This run uses the IHP SG13G2 PDK with a modified .lib file. The gates' delay, capacitance and power values were changed, so the results differ from those of the original IHP SG13G2. The other PDK files (.lef, .gds, wire RC) are unchanged.

--- src/rtl/fft_pkg.sv ---
// Shared FFT datapath types and constants.
// Used by the sample loader and the butterfly unit.
package fft_pkg;

    localparam int FFT_N     = 16;
    localparam int FFT_LOG2N = 4;
    localparam int DATA_W    = 24;
    localparam int GUARD     = 6;

    localparam logic [DATA_W-1:0] TW_ONE = 24'h7fffff;

    typedef struct packed {
        logic signed [DATA_W-1:0] re;
        logic signed [DATA_W-1:0] im;
    } complex_t;

    typedef enum logic {
        ST_FILL,
        ST_HOLD
    } ld_state_t;

    function automatic logic [FFT_LOG2N-1:0] bitrev(
        input logic [FFT_LOG2N-1:0] a
    );
        logic [FFT_LOG2N-1:0] r;
        for (int i = 0; i < FFT_LOG2N; i++) begin
            r[i] = a[FFT_LOG2N-1-i];
        end
        return r;
    endfunction

endpackage

--- src/rtl/fft_bank_ram.sv ---
// Ping-pong frame buffer: 2N complex words, one write and one read port.
// Address MSB selects the bank; read data is registered.
module fft_bank_ram
    import fft_pkg::*;
(
    input  logic                 clk,
    input  logic                 reset,
    input  logic                 wr_en,
    input  logic [FFT_LOG2N:0]   wr_addr,
    input  complex_t             wr_data,
    input  logic [FFT_LOG2N:0]   rd_addr,
    output complex_t             rd_data
);

    complex_t mem [2*FFT_N];

    always_ff @(posedge clk) begin
        if (wr_en) begin
            mem[wr_addr] <= wr_data;
        end
    end

    always_ff @(posedge clk) begin
        if (reset) begin
            rd_data <= '0;
        end else begin
            rd_data <= mem[rd_addr];
        end
    end

endmodule

--- src/rtl/fft_sample_loader.sv ---
// FFT input stage: scales audio samples and stores each frame
// bit-reversed into a ping-pong buffer for the FFT engine.
module fft_sample_loader
    import fft_pkg::*;
(
    input  logic                  clk,
    input  logic                  reset,
    input  logic [DATA_W-1:0]     sample_in,
    input  logic                  sample_valid,
    output logic                  sample_ready,
    output logic                  overrun,
    output logic                  frame_valid,
    input  logic                  frame_done,
    input  logic [FFT_LOG2N-1:0]  rd_addr,
    output logic [2*DATA_W-1:0]   rd_data
);

    ld_state_t             state, state_nxt;
    logic [FFT_LOG2N-1:0]  wr_cnt, wr_cnt_nxt;
    logic                  bank, bank_nxt;
    logic                  fv_nxt;
    logic                  accept;
    logic                  last;
    logic                  rd_free;
    logic signed [DATA_W-1:0] scaled;
    complex_t              wr_word;
    complex_t              rd_word;

    assign sample_ready = (state == ST_FILL);
    assign accept       = sample_valid && sample_ready;
    assign last         = (wr_cnt == FFT_LOG2N'(FFT_N - 1));
    assign rd_free      = !frame_valid || frame_done;

    assign scaled  = $signed(sample_in) >>> GUARD;
    assign wr_word = '{re: scaled, im: '0};

    always_comb begin
        state_nxt  = state;
        wr_cnt_nxt = wr_cnt;
        bank_nxt   = bank;
        fv_nxt     = frame_valid;
        // Released read bank empties unless a new frame swaps in below
        if (frame_done) begin
            fv_nxt = 1'b0;
        end
        unique case (state)
            ST_FILL: begin
                if (accept) begin
                    if (!last) begin
                        wr_cnt_nxt = wr_cnt + 1'b1;
                    end else if (rd_free) begin
                        bank_nxt   = ~bank;
                        wr_cnt_nxt = '0;
                        fv_nxt     = 1'b1;
                    end else begin
                        state_nxt = ST_HOLD;
                    end
                end
            end
            ST_HOLD: begin
                if (frame_done) begin
                    bank_nxt   = ~bank;
                    wr_cnt_nxt = '0;
                    fv_nxt     = 1'b1;
                    state_nxt  = ST_FILL;
                end
            end
        endcase
    end

    always_ff @(posedge clk) begin
        if (reset) begin
            state       <= ST_FILL;
            wr_cnt      <= '0;
            bank        <= 1'b0;
            frame_valid <= 1'b0;
            overrun     <= 1'b0;
        end else begin
            state       <= state_nxt;
            wr_cnt      <= wr_cnt_nxt;
            bank        <= bank_nxt;
            frame_valid <= fv_nxt;
            if (sample_valid && !sample_ready) begin
                overrun <= 1'b1;
            end
        end
    end

    fft_bank_ram u_ram (
        .clk     (clk),
        .reset   (reset),
        .wr_en   (accept),
        .wr_addr ({bank, bitrev(wr_cnt)}),
        .wr_data (wr_word),
        .rd_addr ({~bank, rd_addr}),
        .rd_data (rd_word)
    );

    assign rd_data = rd_word;

endmodule

--- config.mk ---
export PLATFORM = ihp-sg13g2
export DESIGN_NAME = fft_sample_loader
export DESIGN_NICKNAME = d
export VERILOG_FILES = /design/src/rtl/fft_pkg.sv /design/src/rtl/fft_bank_ram.sv /design/src/rtl/fft_sample_loader.sv
export SDC_FILE = /design/constraint.sdc
export NUM_CORES = 1
export LEC_CHECK = 0
export BUFFER_PORTS_ARGS = -buffer_cell sg13g2_buf_2
export CAP_MARGIN = 20
export CORE_MARGIN = 22
export CORE_UTILIZATION = 55
export DETAILED_ROUTE_END_ITERATION = 6
export LIB_FILES = /design/modified/sg13g2_stdcell_typ_1p20V_25C.lib
export PLACE_DENSITY = 0.71
export SLEW_MARGIN = 25
export SYNTH_ARGS = -nofsm -noshare
export SYNTH_HDL_FRONTEND = slang
export SYNTH_HIERARCHICAL = 1
export SYNTH_SLANG_ARGS = --single-unit
export TNS_END_PERCENT = 100
--- constraint.sdc ---
create_clock -name clk -period 3.4 [get_ports clk]
set_clock_uncertainty 0.2 [all_clocks]
set_input_delay 0 -clock clk [delete_from_list [all_inputs] [get_ports clk]]
set_output_delay 0 -clock clk [all_outputs]
set_load 0.01 [all_outputs]
--- ihp-sg13g2_excerpts/config.mk ---
# Excerpt of ihp-sg13g2/config.mk
# The design's config.mk overrides what is set with ?=.
export DONT_USE_CELLS += \
sg13g2_lgcp_1 \
sg13g2_sighold \
sg13g2_slgcp_1 \
sg13g2_dfrbp_2
export IO_PLACER_V ?= Metal2
export IO_PLACER_H ?= Metal3
export MIN_ROUTING_LAYER    ?= Metal2
export MAX_ROUTING_LAYER    ?= Metal5
--- ihp-sg13g2_excerpts/tech.lef ---
# Excerpt of ihp-sg13g2/lef/sg13g2_tech.lef
LAYER Metal1
  TYPE ROUTING ;
  DIRECTION HORIZONTAL ;
  PITCH 0.42 ;
  WIDTH 0.16 ;
END Metal1
LAYER Metal2
  TYPE ROUTING ;
  DIRECTION VERTICAL ;
  PITCH 0.48 ;
  WIDTH 0.20 ;
END Metal2
LAYER Metal3
  TYPE ROUTING ;
  DIRECTION HORIZONTAL ;
  PITCH 0.42 ;
  WIDTH 0.20 ;
END Metal3
LAYER Metal4
  TYPE ROUTING ;
  DIRECTION VERTICAL ;
  PITCH 0.48 ;
  WIDTH 0.20 ;
END Metal4
LAYER Metal5
  TYPE ROUTING ;
  DIRECTION HORIZONTAL ;
  PITCH 0.42 ;
  WIDTH 0.20 ;
END Metal5
# Excerpt of ihp-sg13g2/lef/sg13g2_stdcell.lef
SITE CoreSite
  CLASS CORE ;
  SIZE 0.48 BY 3.78 ;
END CoreSite
--- ihp-sg13g2_excerpts/setRC.tcl ---
# Excerpt of ihp-sg13g2/setRC.tcl
# kohm/um and pF/um, for estimates until the routed wires are extracted.
set_layer_rc -layer Metal2 -resistance 2.53519E-03 -capacitance 1.69121E-04
set_layer_rc -layer Metal3 -resistance 1.54329E-03 -capacitance 1.82832E-04
set_layer_rc -layer Metal4 -resistance 6.31424E-04 -capacitance 1.66454E-04
set_layer_rc -layer Metal5 -resistance 6.84051E-04 -capacitance 8.57431E-05
set_wire_rc -signal -resistance 2.07259E-03 -capacitance 1.73072E-04
set_wire_rc -clock -resistance 2.48603E-03 -capacitance 1.44812E-04
--- ihp-sg13g2_excerpts/modified/cells.lib ---
/* modified .lib (not the original values) */
/* An excerpt, not the whole library; the values are the modified ones that the flow read. It holds,
   for a selection of cell families, the type with the most total area after synthesis. Some cells
   of the worst setup path after layout are included. Some of that path's arcs have their delay
   table, with only the index points near the path's slews and loads. Where several tables fit an
   arc's edges, the slowest sets its delay; tables that set no delay on this path are left out. The
   other tables are samples, cut to their first index points. Everything else is left out. */
/* /design/modified/sg13g2_stdcell_typ_1p20V_25C.lib (modified) */
library (sg13g2_stdcell_typ_1p20V_25C) {
  delay_model : table_lookup;
  capacitive_load_unit (1,pf);
  leakage_power_unit : "1pW";
  time_unit : "1ns";
  voltage_unit : "1V";
  nom_voltage : 1.2;
  power_lut_template (POWER_7x7ds1) {
    variable_1 : input_transition_time;
    variable_2 : total_output_net_capacitance;
  }
  lu_table_template (TIMING_DELAY_7x7ds1) {
    variable_1 : input_net_transition;
    variable_2 : total_output_net_capacitance;
  }
  power_lut_template (passive_POWER_7x1ds1) {
    variable_1 : input_transition_time;
  }
  cell (sg13g2_a22oi_1) {
    area : 10.8486;
    cell_leakage_power : 136.088;
    pin (Y) {
      direction : "output";
      function : "!((A1*A2)+(B1*B2))";
      max_capacitance : 0.3;
      timing () {
        related_pin : "A1";
        timing_sense : negative_unate;
        timing_type : combinational;
        cell_rise (TIMING_DELAY_7x7ds1) {
          index_1 ("0.0186, 0.0966, 0.174");
          index_2 ("0.001, 0.0234");
          values ( \
            "0.10761, 0.369244", \
            "0.163236, 0.435523", \
            "0.196314, 0.490692" \
          );
        }
      }
    }
    pin (A1) {
      direction : "input";
      capacitance : 0.0036933;
    }
    pin (A2) {
      direction : "input";
      capacitance : 0.00368387;
    }
    pin (B1) {
      direction : "input";
      capacitance : 0.00361507;
    }
    pin (B2) {
      direction : "input";
      capacitance : 0.00358831;
    }
  }
  cell (sg13g2_and2_1) {
    area : 9.072;
    cell_leakage_power : 173.389;
    pin (X) {
      direction : "output";
      function : "(A*B)";
      max_capacitance : 0.3;
      timing () {
        related_pin : "A";
        timing_sense : positive_unate;
        timing_type : combinational;
        cell_rise (TIMING_DELAY_7x7ds1) {
          index_1 ("0.0186, 0.0966, 0.174");
          index_2 ("0.001, 0.0234, 0.039");
          values ( \
            "0.132595, 0.270164, 0.35757", \
            "0.196974, 0.33649, 0.423744", \
            "0.239222, 0.38039, 0.468096" \
          );
        }
      }
    }
    pin (A) {
      direction : "input";
      capacitance : 0.00244086;
    }
    pin (B) {
      direction : "input";
      capacitance : 0.00243468;
    }
  }
  cell (sg13g2_buf_16) {
    area : 45.36;
    cell_leakage_power : 1288.41;
    pin (X) {
      direction : "output";
      function : "A";
      max_capacitance : 4.8;
      internal_power () {
        related_pin : "A";
        rise_power (POWER_7x7ds1) {
          index_1 ("0.0186, 0.0966, 0.174");
          index_2 ("0.001, 0.3744, 0.624");
          values ( \
            "0.044681, 0.0497225, 0.0500586", \
            "0.0439784, 0.0474776, 0.048639", \
            "0.0446941, 0.0467108, 0.0470584" \
          );
        }
      }
    }
    pin (A) {
      direction : "input";
      capacitance : 0.0194369;
    }
  }
  cell (sg13g2_buf_4) {
    area : 14.5152;
    pin (X) {
      direction : "output";
      function : "A";
      max_capacitance : 1.2;
      timing () {
        related_pin : "A";
        timing_sense : positive_unate;
        timing_type : combinational;
        cell_rise (TIMING_DELAY_7x7ds1) {
          index_1 ("0.0966, 0.174, 0.3294");
          index_2 ("0.001, 0.0936, 0.156, 0.2592");
          values ( \
            "0.186853, 0.314328, 0.387024, 0.506506", \
            "0.235835, 0.367414, 0.43983, 0.558869", \
            "0.308787, 0.449274, 0.519857, 0.638957" \
          );
        }
      }
    }
    pin (A) {
      direction : "input";
      capacitance : 0.00422045;
    }
  }
  cell (sg13g2_buf_8) {
    area : 23.5872;
    pin (X) {
      direction : "output";
      function : "A";
      max_capacitance : 2.4;
      timing () {
        related_pin : "A";
        timing_sense : positive_unate;
        timing_type : combinational;
        cell_rise (TIMING_DELAY_7x7ds1) {
          index_1 ("0.6408, 1.263");
          index_2 ("0.001, 0.1872");
          values ( \
            "0.336787, 0.486186", \
            "0.447385, 0.626047" \
          );
        }
      }
    }
    pin (A) {
      direction : "input";
      capacitance : 0.00976499;
    }
  }
  cell (sg13g2_dfrbpq_1) {
    area : 48.9888;
    cell_leakage_power : 367.572;
    pin (Q) {
      direction : "output";
      function : "IQ";
      max_capacitance : 0.3;
      timing () {
        related_pin : "CLK";
        timing_sense : non_unate;
        timing_type : rising_edge;
        cell_fall (TIMING_DELAY_7x7ds1) {
          index_1 ("0.0186, 0.0966");
          index_2 ("0.0234, 0.039");
          values ( \
            "0.292765, 0.341223", \
            "0.345594, 0.394244" \
          );
        }
      }
    }
    pin (CLK) {
      direction : "input";
      capacitance : 0.00282507;
      internal_power () {
        rise_power (passive_POWER_7x1ds1) {
          index_1 ("0.0186, 0.0966");
          values ( \
            "0.00784323, 0.00756895" \
          );
        }
      }
    }
    pin (D) {
      direction : "input";
      capacitance : 0.00144801;
    }
    pin (RESET_B) {
      direction : "input";
      capacitance : 0.00518839;
    }
    ff (IQ,IQN) {
      clear : "RESET_B'";
      clocked_on : "CLK";
      next_state : "D";
    }
  }
  cell (sg13g2_inv_1) {
    area : 5.4432;
    cell_leakage_power : 69.3035;
    pin (Y) {
      direction : "output";
      function : "!(A)";
      max_capacitance : 0.3;
      timing () {
        related_pin : "A";
        timing_sense : negative_unate;
        timing_type : combinational;
        cell_rise (TIMING_DELAY_7x7ds1) {
          index_1 ("0.0186, 0.0966, 0.174, 0.3294");
          index_2 ("0.0234, 0.039, 0.0648");
          values ( \
            "0.14008, 0.211426, 0.3292", \
            "0.210175, 0.284364, 0.402519", \
            "0.265699, 0.348541, 0.471822", \
            "0.351594, 0.456083, 0.599447" \
          );
        }
      }
    }
    pin (A) {
      direction : "input";
      capacitance : 0.00235131;
    }
  }
  cell (sg13g2_mux2_1) {
    area : 18.144;
    cell_leakage_power : 211.852;
    pin (X) {
      direction : "output";
      function : "(!S*A0)+(S*A1)";
      max_capacitance : 0.3;
      timing () {
        related_pin : "S";
        timing_sense : negative_unate;
        timing_type : combinational;
        when : "(A0 * !A1)";
        cell_fall (TIMING_DELAY_7x7ds1) {
          index_1 ("0.174, 0.3294");
          index_2 ("0.001, 0.0234");
          values ( \
            "0.315024, 0.422419", \
            "0.364765, 0.472314" \
          );
        }
      }
      internal_power () {
        related_pin : "S";
        rise_power (POWER_7x7ds1) {
          index_1 ("0.0186, 0.0966, 0.174");
          index_2 ("0.001, 0.0234");
          values ( \
            "0.00807833, 0.00841706", \
            "0.00799703, 0.00831859", \
            "0.00796926, 0.00822781" \
          );
        }
      }
    }
    pin (A0) {
      direction : "input";
      capacitance : 0.00330885;
    }
    pin (A1) {
      direction : "input";
      capacitance : 0.00343269;
    }
    pin (S) {
      direction : "input";
      capacitance : 0.00600987;
    }
  }
  cell (sg13g2_nand2b_1) {
    area : 9.072;
    cell_leakage_power : 137.621;
    pin (Y) {
      direction : "output";
      function : "!(!A_N*B)";
      max_capacitance : 0.3;
    }
    pin (A_N) {
      direction : "input";
      capacitance : 0.00239913;
    }
    pin (B) {
      direction : "input";
      capacitance : 0.00323715;
    }
  }
  cell (sg13g2_nand3_1) {
    area : 9.072;
    pin (Y) {
      direction : "output";
      function : "!(A*B*C)";
      max_capacitance : 0.3;
      timing () {
        related_pin : "A";
        timing_sense : negative_unate;
        timing_type : combinational;
        cell_fall (TIMING_DELAY_7x7ds1) {
          index_1 ("0.0966, 0.174, 0.3294");
          index_2 ("0.0234, 0.039, 0.0648");
          values ( \
            "0.253985, 0.363489, 0.543637", \
            "0.295225, 0.406896, 0.587381", \
            "0.364112, 0.486865, 0.673755" \
          );
        }
      }
    }
    pin (A) {
      direction : "input";
      capacitance : 0.00308135;
    }
    pin (B) {
      direction : "input";
      capacitance : 0.00322015;
    }
    pin (C) {
      direction : "input";
      capacitance : 0.00318771;
    }
  }
  cell (sg13g2_nor2_1) {
    area : 7.2576;
    cell_leakage_power : 125.214;
    pin (Y) {
      direction : "output";
      function : "!(A+B)";
      max_capacitance : 0.3;
      timing () {
        related_pin : "A";
        timing_sense : negative_unate;
        timing_type : combinational;
        cell_rise (TIMING_DELAY_7x7ds1) {
          index_1 ("0.174, 0.3294, 0.6408");
          index_2 ("0.039, 0.0648");
          values ( \
            "0.496536, 0.725811", \
            "0.579981, 0.814461", \
            "0.721632, 0.979385" \
          );
        }
      }
    }
    pin (A) {
      direction : "input";
      capacitance : 0.00255417;
    }
    pin (B) {
      direction : "input";
      capacitance : 0.00245201;
    }
  }
  cell (sg13g2_o21ai_1) {
    area : 9.072;
    cell_leakage_power : 131.706;
    pin (Y) {
      direction : "output";
      function : "!((A1+A2)*B1)";
      max_capacitance : 0.3;
      timing () {
        related_pin : "A1";
        timing_sense : negative_unate;
        timing_type : combinational;
        cell_rise (TIMING_DELAY_7x7ds1) {
          index_1 ("0.0186, 0.0966");
          index_2 ("0.001, 0.0234");
          values ( \
            "0.102267, 0.342149", \
            "0.145883, 0.391729" \
          );
        }
      }
    }
    pin (A1) {
      direction : "input";
      capacitance : 0.00330412;
    }
    pin (A2) {
      direction : "input";
      capacitance : 0.00327379;
    }
    pin (B1) {
      direction : "input";
      capacitance : 0.00314544;
    }
  }
  cell (sg13g2_or2_1) {
    area : 9.072;
    cell_leakage_power : 111.448;
    pin (X) {
      direction : "output";
      function : "(A+B)";
      max_capacitance : 0.3;
      timing () {
        related_pin : "A";
        timing_sense : positive_unate;
        timing_type : combinational;
        cell_rise (TIMING_DELAY_7x7ds1) {
          index_1 ("0.0186, 0.0966, 0.174");
          index_2 ("0.001, 0.0234");
          values ( \
            "0.0648217, 0.140692", \
            "0.10756, 0.184032", \
            "0.135122, 0.212594" \
          );
        }
      }
    }
    pin (A) {
      direction : "input";
      capacitance : 0.00204906;
    }
    pin (B) {
      direction : "input";
      capacitance : 0.00190661;
    }
  }
  cell (sg13g2_tiehi) {
    area : 7.2576;
    cell_leakage_power : 88.8411;
    pin (L_HI) {
      direction : "output";
      function : "1";
    }
  }
}
# results with the modified .lib
# The excerpt's cells in the synthesized netlist
[synth_cell_usage] lib_cell="dfrbpq_1" n=1592 area_um2=77990.2
[synth_cell_usage] lib_cell="mux2_1" n=1585 area_um2=28758.2
[synth_cell_usage] lib_cell="buf_16" n=81 area_um2=3674.2
[synth_cell_usage] lib_cell="buf_8" n=145 area_um2=3420.1
[synth_cell_usage] lib_cell="buf_4" n=70 area_um2=1016.1
[synth_cell_usage] lib_cell="a22oi_1" n=67 area_um2=726.9
[synth_cell_usage] lib_cell="nor2_1" n=79 area_um2=573.4
[synth_cell_usage] lib_cell="o21ai_1" n=59 area_um2=535.2
[synth_cell_usage] lib_cell="nand2b_1" n=43 area_um2=390.1
[synth_cell_usage] lib_cell="nand3_1" n=17 area_um2=154.2
[synth_cell_usage] lib_cell="inv_1" n=25 area_um2=136.1
[synth_cell_usage] lib_cell="or2_1" n=15 area_um2=136.1
[synth_cell_usage] lib_cell="and2_1" n=9 area_um2=81.6
[synth_cell_usage] lib_cell="tiehi" n=2 area_um2=14.5
[synth_cell_usage] lib_cell="types not in the excerpt (19)" n=791 area_um2=18628.4
[synth_cell_usage] lib_cell="total" n=4580 area_um2=136235.3

# Cell delays on the worst setup path of the routed design
# Extracted parasitics: loads include the wires, and delays are computed at the effective capacitance, not at the whole load.
[layout_launch] path_kind="register to register" launch_clock_arrival_ns=0.8308
[layout_arcs] lib_cell="dfrbpq_1" pins="CLK->Q" edge_in_out="rise->fall" input_wire_delay_ns=0.0000 input_transition_ns=0.0422 load_cap_pF=0.0251 cell_delay_ns=0.3141 t_out_ns=1.1449
[layout_arcs] lib_cell="nand2b_1" pins="A_N->Y" edge_in_out="fall->fall" input_wire_delay_ns=0.0001 input_transition_ns=0.1160 load_cap_pF=0.0163 cell_delay_ns=0.1940 t_out_ns=1.3389
[layout_arcs] lib_cell="inv_1" pins="A->Y" edge_in_out="fall->rise" input_wire_delay_ns=0.0002 input_transition_ns=0.1262 load_cap_pF=0.0323 cell_delay_ns=0.2751 t_out_ns=1.6143
[layout_arcs] lib_cell="nand3_1" pins="A->Y" edge_in_out="rise->fall" input_wire_delay_ns=0.0008 input_transition_ns=0.2425 load_cap_pF=0.0335 cell_delay_ns=0.4007 t_out_ns=2.0158
[layout_arcs] lib_cell="nor2_1" pins="A->Y" edge_in_out="fall->rise" input_wire_delay_ns=0.0002 input_transition_ns=0.3640 load_cap_pF=0.0505 cell_delay_ns=0.7004 t_out_ns=2.7164
[layout_arcs] lib_cell="buf_8" pins="A->X" edge_in_out="rise->rise" input_wire_delay_ns=0.0014 input_transition_ns=0.6797 load_cap_pF=0.1305 cell_delay_ns=0.4463 t_out_ns=3.1641
[layout_arcs] lib_cell="buf_4" pins="A->X" edge_in_out="rise->rise" input_wire_delay_ns=0.0041 input_transition_ns=0.1566 load_cap_pF=0.1163 cell_delay_ns=0.3796 t_out_ns=3.5478
[layout_arcs] lib_cell="mux2_1" pins="S->X" edge_in_out="rise->fall" input_wire_delay_ns=0.0007 input_transition_ns=0.2121 load_cap_pF=0.0030 cell_delay_ns=0.3369 t_out_ns=3.8854
[layout_path_end] arrival_time_ns=3.8854 required_time_ns=3.8536 setup_slack_ns=-0.0318

# results with the modified .lib
==> run_results.csv <==
group,metric,value,unit
sta,finalCritPeriodShare,101,%
sta,finalSetupViolCount,10,
worst_setup_path,start_kind,"flop",
synthesis,synthMuxAreaShare,32.4,%
drt,wl_per_cell,39.6,um
pwr,p_per_area,216,nW/um^2
status,status,"finished, violations left",
worst_setup_path,crit_arrival,3.89,ns
drt,metal4_length,4190,um
worst_hold_path,holdCritPathClass,"input pin to flop",
pwr,ir_drop,0.00507,V
global_route,grt_pass1_vias,45100,
sta,hold_ws,0.123,ns
pwr,p_int,26.7,mW
pwr,netSwitchingPower,7.45,mW
clock_network,cts-root-buf,"buf_16",
sta,drv_fanout,1,
clock_network,cts_buffers,248,
die,io_pins,83,
drt,viasPerCell,6.17,
final_layout,nets,6735,
flow_run,cap_violations,0,
worst_setup_path,crit_family,"simple AND/OR/NAND/NOR gates",
sta,hold_violations,0,
global_route,grt_start_max_net_pins,33,
sta,relSlewSlack,66.0,%
synthesis,ys_ff_latch,1592,
sta,fmax,0.291,GHz
worst_setup_path,path_cells,"nand2b_1 > inv_1 > nand3_1 > nor2_1 > buf_8 > buf_4 > mux2_1",
synthesis,syn_avg_cell_area,29.7,um^2
placement,dp_hpwl,192000,um
clock_network,clk-insertion-delay-late,0.85,ns
synthesis,synth_seq_area_share,57.2,%
final_layout,fin_cells,6708,
pwr,power_leakage,8940,nW
synthesis,synthSimpleGateAreaFrac,1.77,%
sta,rsz0062_at_grt,"true",
clock_network,clk_pin_slew_worst_paths,0.04,ns
clock_network,cts_setup_buffers,0,
worst_setup_path,worst-path-max-fanout,8,
die,core_area,246000,um^2
synthesis,synthDistinctLibCells,33,
drt,vias,41400,
worst_setup_path,cpMaxStageDelayCell,"nor2_1",
die,die_w,542,um
final_layout,drive_gt1_share,10.8,%
status,violations,"fanout limit, setup timing",
synthesis,synth_comb_area_leader,"multiplexers",
clock_network,clockBufferDepth,4,
placement,dpl.cell_count,6413,
sta,tightest_slew,0.852,ns
synthesis,syn_area,136000,um^2
worst_setup_path,worst_setup_path_end_kind,"flop",
die,start_util,55.3,%
global_route,grt_overflow_total,0,
pwr,pwr-share-seq,56.7,%
worst_setup_path,critical_path_buf_inv_count,3,
clock_network,cts_tree,"built",
clock_network,cts_sinks,1592,
final_layout,diodes,0,
die,taps,0,
placement,place_area,146000,um^2
sta,min_period,3.43,ns
final_layout,syn2layout_area_growth,16.3,%
pwr,power_frac_comb,6.6,%
synthesis,syn_inst,4580,
worst_setup_path,slowest_delay,0.70,ns
final_layout,final_area,158000,um^2
final_layout,n_fill_cell,10700,
worst_setup_path,crit_type,"flop to flop",
drt,wirelength,266000,um
drt,drcViolationCount,0,
drt,wl_metal3,122000,um
sta,worst_slack,-0.0318,ns
worst_setup_path,crit_required,3.85,ns
drt,first_pass_iters,4,
synthesis,synth_xor_area_share,0,%
drt,drt_first_iter_violations,1977,
global_route,grt.total_usage,11.5,%
synthesis,ys.flop_type,"dfrbpq_1",
sta,report.final.slew_viol_count,0,
worst_setup_path,rrSetupSlack,-0.03,ns
die,die_h,542,um
placement,gp_congestion,0.475,
global_route,antenna_found_initial,3,
pwr,swShare,21.8,%
die,die-area,293000,um^2
drt,wl_metal2,140000,um
drt,ant_nets,0,
synthesis,yosysWarnings,4,
synthesis,synth-compound-area-share,1.17,%
pwr,power_frac_clock,36.8,%
die,num_rows,131,
placement,portBuffers,76,
global_route,grt_pass1_wl,384000,um
clock_network,cts_max_level,5,
-- layer usage --
metal   global-route usage [%]  vias up  share of wire [%]
Metal4                   0.121        4                1.6
Metal3                    19.2      517                 46
Metal5                       0        -             0.0030
Metal1                       -    21100                  -
Metal2                    27.3    19700                 53
-- worst min-delay path, cell delays in order --
cell and delay (ns):
dlygate4sd3_1 0.61, buf_2 0.25, mux2_1 0.23
-- cells by family after synthesis --
group | after synthesis
muxes | 1987
DFF | 1592
buffers and inverters | 571
and+or+nand+nor | 273
AOI/OAI and AO/OA | 154
other | 3
-- metrics by stage --
stage	setup slack [ns]	power, mW	TNS (ns)	util [%]
after global placement	-0.292	21.7	-0.531	59.3
after detailed placement	-0.592	21.8	-2.32	59.3
after global routing	-0.231	35.1	-10.02	64.3
after floorplan	1.01	21.3	0	-
final	-0.0318	34.2	-0.183	64.3
after CTS	0.0111	34.1	0	64.2
-- final cells by class --
| cell class | instances | area, um^2 | share of cell area, % |
|---|---|---|---|
| Timing Repair Buffer | 802 | 8860 | 5.59 |
| Sequential cell | 1592 | 78000 | 49.2 |
| Clock buffer | 255 | 11600 | 7.30 |
| Inverter | 29 | 165 | 0.104 |
| Tie cell | 1616 | 11700 | 7.40 |
| Multi-Input combinational cell | 2414 | 48100 | 30.4 |
-- flip-flops by register name (all words and copies together), names as in the netlist --
name / flops
u_ram/mem: 1536
u_ram/rd_data: 48
wr_cnt: 4
bank: 1
frame_valid: 1
overrun: 1
state: 1
-- worst paths after layout --
kind	endpoint	cells after the start	startpoint
setup / recovery	u_ram/mem[7][2]$_DFFE_PP_	7	state$_SDFF_PP0_
hold / removal	u_ram/mem[27][38]$_DFFE_PP_	3	sample_in[20]
setup reg to reg	u_ram/mem[7][2]$_DFFE_PP_	7	state$_SDFF_PP0_
hold reg to reg	u_ram/mem[21][4]$_DFFE_PP_	1	u_ram/mem[21][4]$_DFFE_PP_
-- cells in the final DEF (no fill, tap or decap), drive strengths merged, types with 28 or more instances in the layout --
cell and instances:
inv 29, dfrbpq 1592, dlygate4sd3 40, mux4 402, nand2 44, buf 1017, nand2b 46, mux2 1585
a22oi 67, nor4 28, nor2 79, tiehi 1592, o21ai 59
-- power groups by stage --
| stage | clock network, mW | logic (mW) | registers, mW |
|---|---|---|---|
| 2_1_floorplan | 0 | 1.83 | 19.5 |
| 3_3_place_gp | 0 | 2.11 | 19.6 |
| 3_5_place_dp | 0 | 2.14 | 19.6 |
| 4_1_cts | 12.6 | 2.18 | 19.4 |
| 5_1_grt | 13.2 | 2.43 | 19.4 |
| 6_report | 12.6 | 2.25 | 19.4 |
-- synthesized netlist by cell type, types with 2 or more instances --
cell type	instances	share of area, %
a21oi_1	14	0.093
a221oi_1	14	0.15
a22oi_1	67	0.53
and2_1	9	0.060
and4_1	2	0.021
buf_1	201	1.1
buf_16	81	2.7
buf_2	45	0.30
buf_4	70	0.75
buf_8	145	2.5
dfrbpq_1	1592	57
inv_1	25	0.10
inv_2	4	0.021
mux2_1	1585	21
mux4_1	402	11
nand2_1	41	0.22
nand2_2	3	0.024
nand2b_1	43	0.29
nand2b_2	3	0.032
nand3_1	17	0.11
nand3b_1	2	0.019
nor2_1	79	0.42
nor2b_1	20	0.13
nor2b_2	3	0.028
nor3_1	2	0.013
nor4_1	25	0.20
nor4_2	3	0.048
o21ai_1	59	0.39
or2_1	15	0.10
or3_1	5	0.047
tiehi	2	0.011
-- what timing repair did --
item / 4_1_cts / 5_1_grt
endpoints found under the setup margin: 1 / 417
gates resized for setup: 1 / 49
hold endpoints to repair: 618 / 0
hold buffers: 40 / 0
Note: power is estimated with default switching activity, not from simulation.
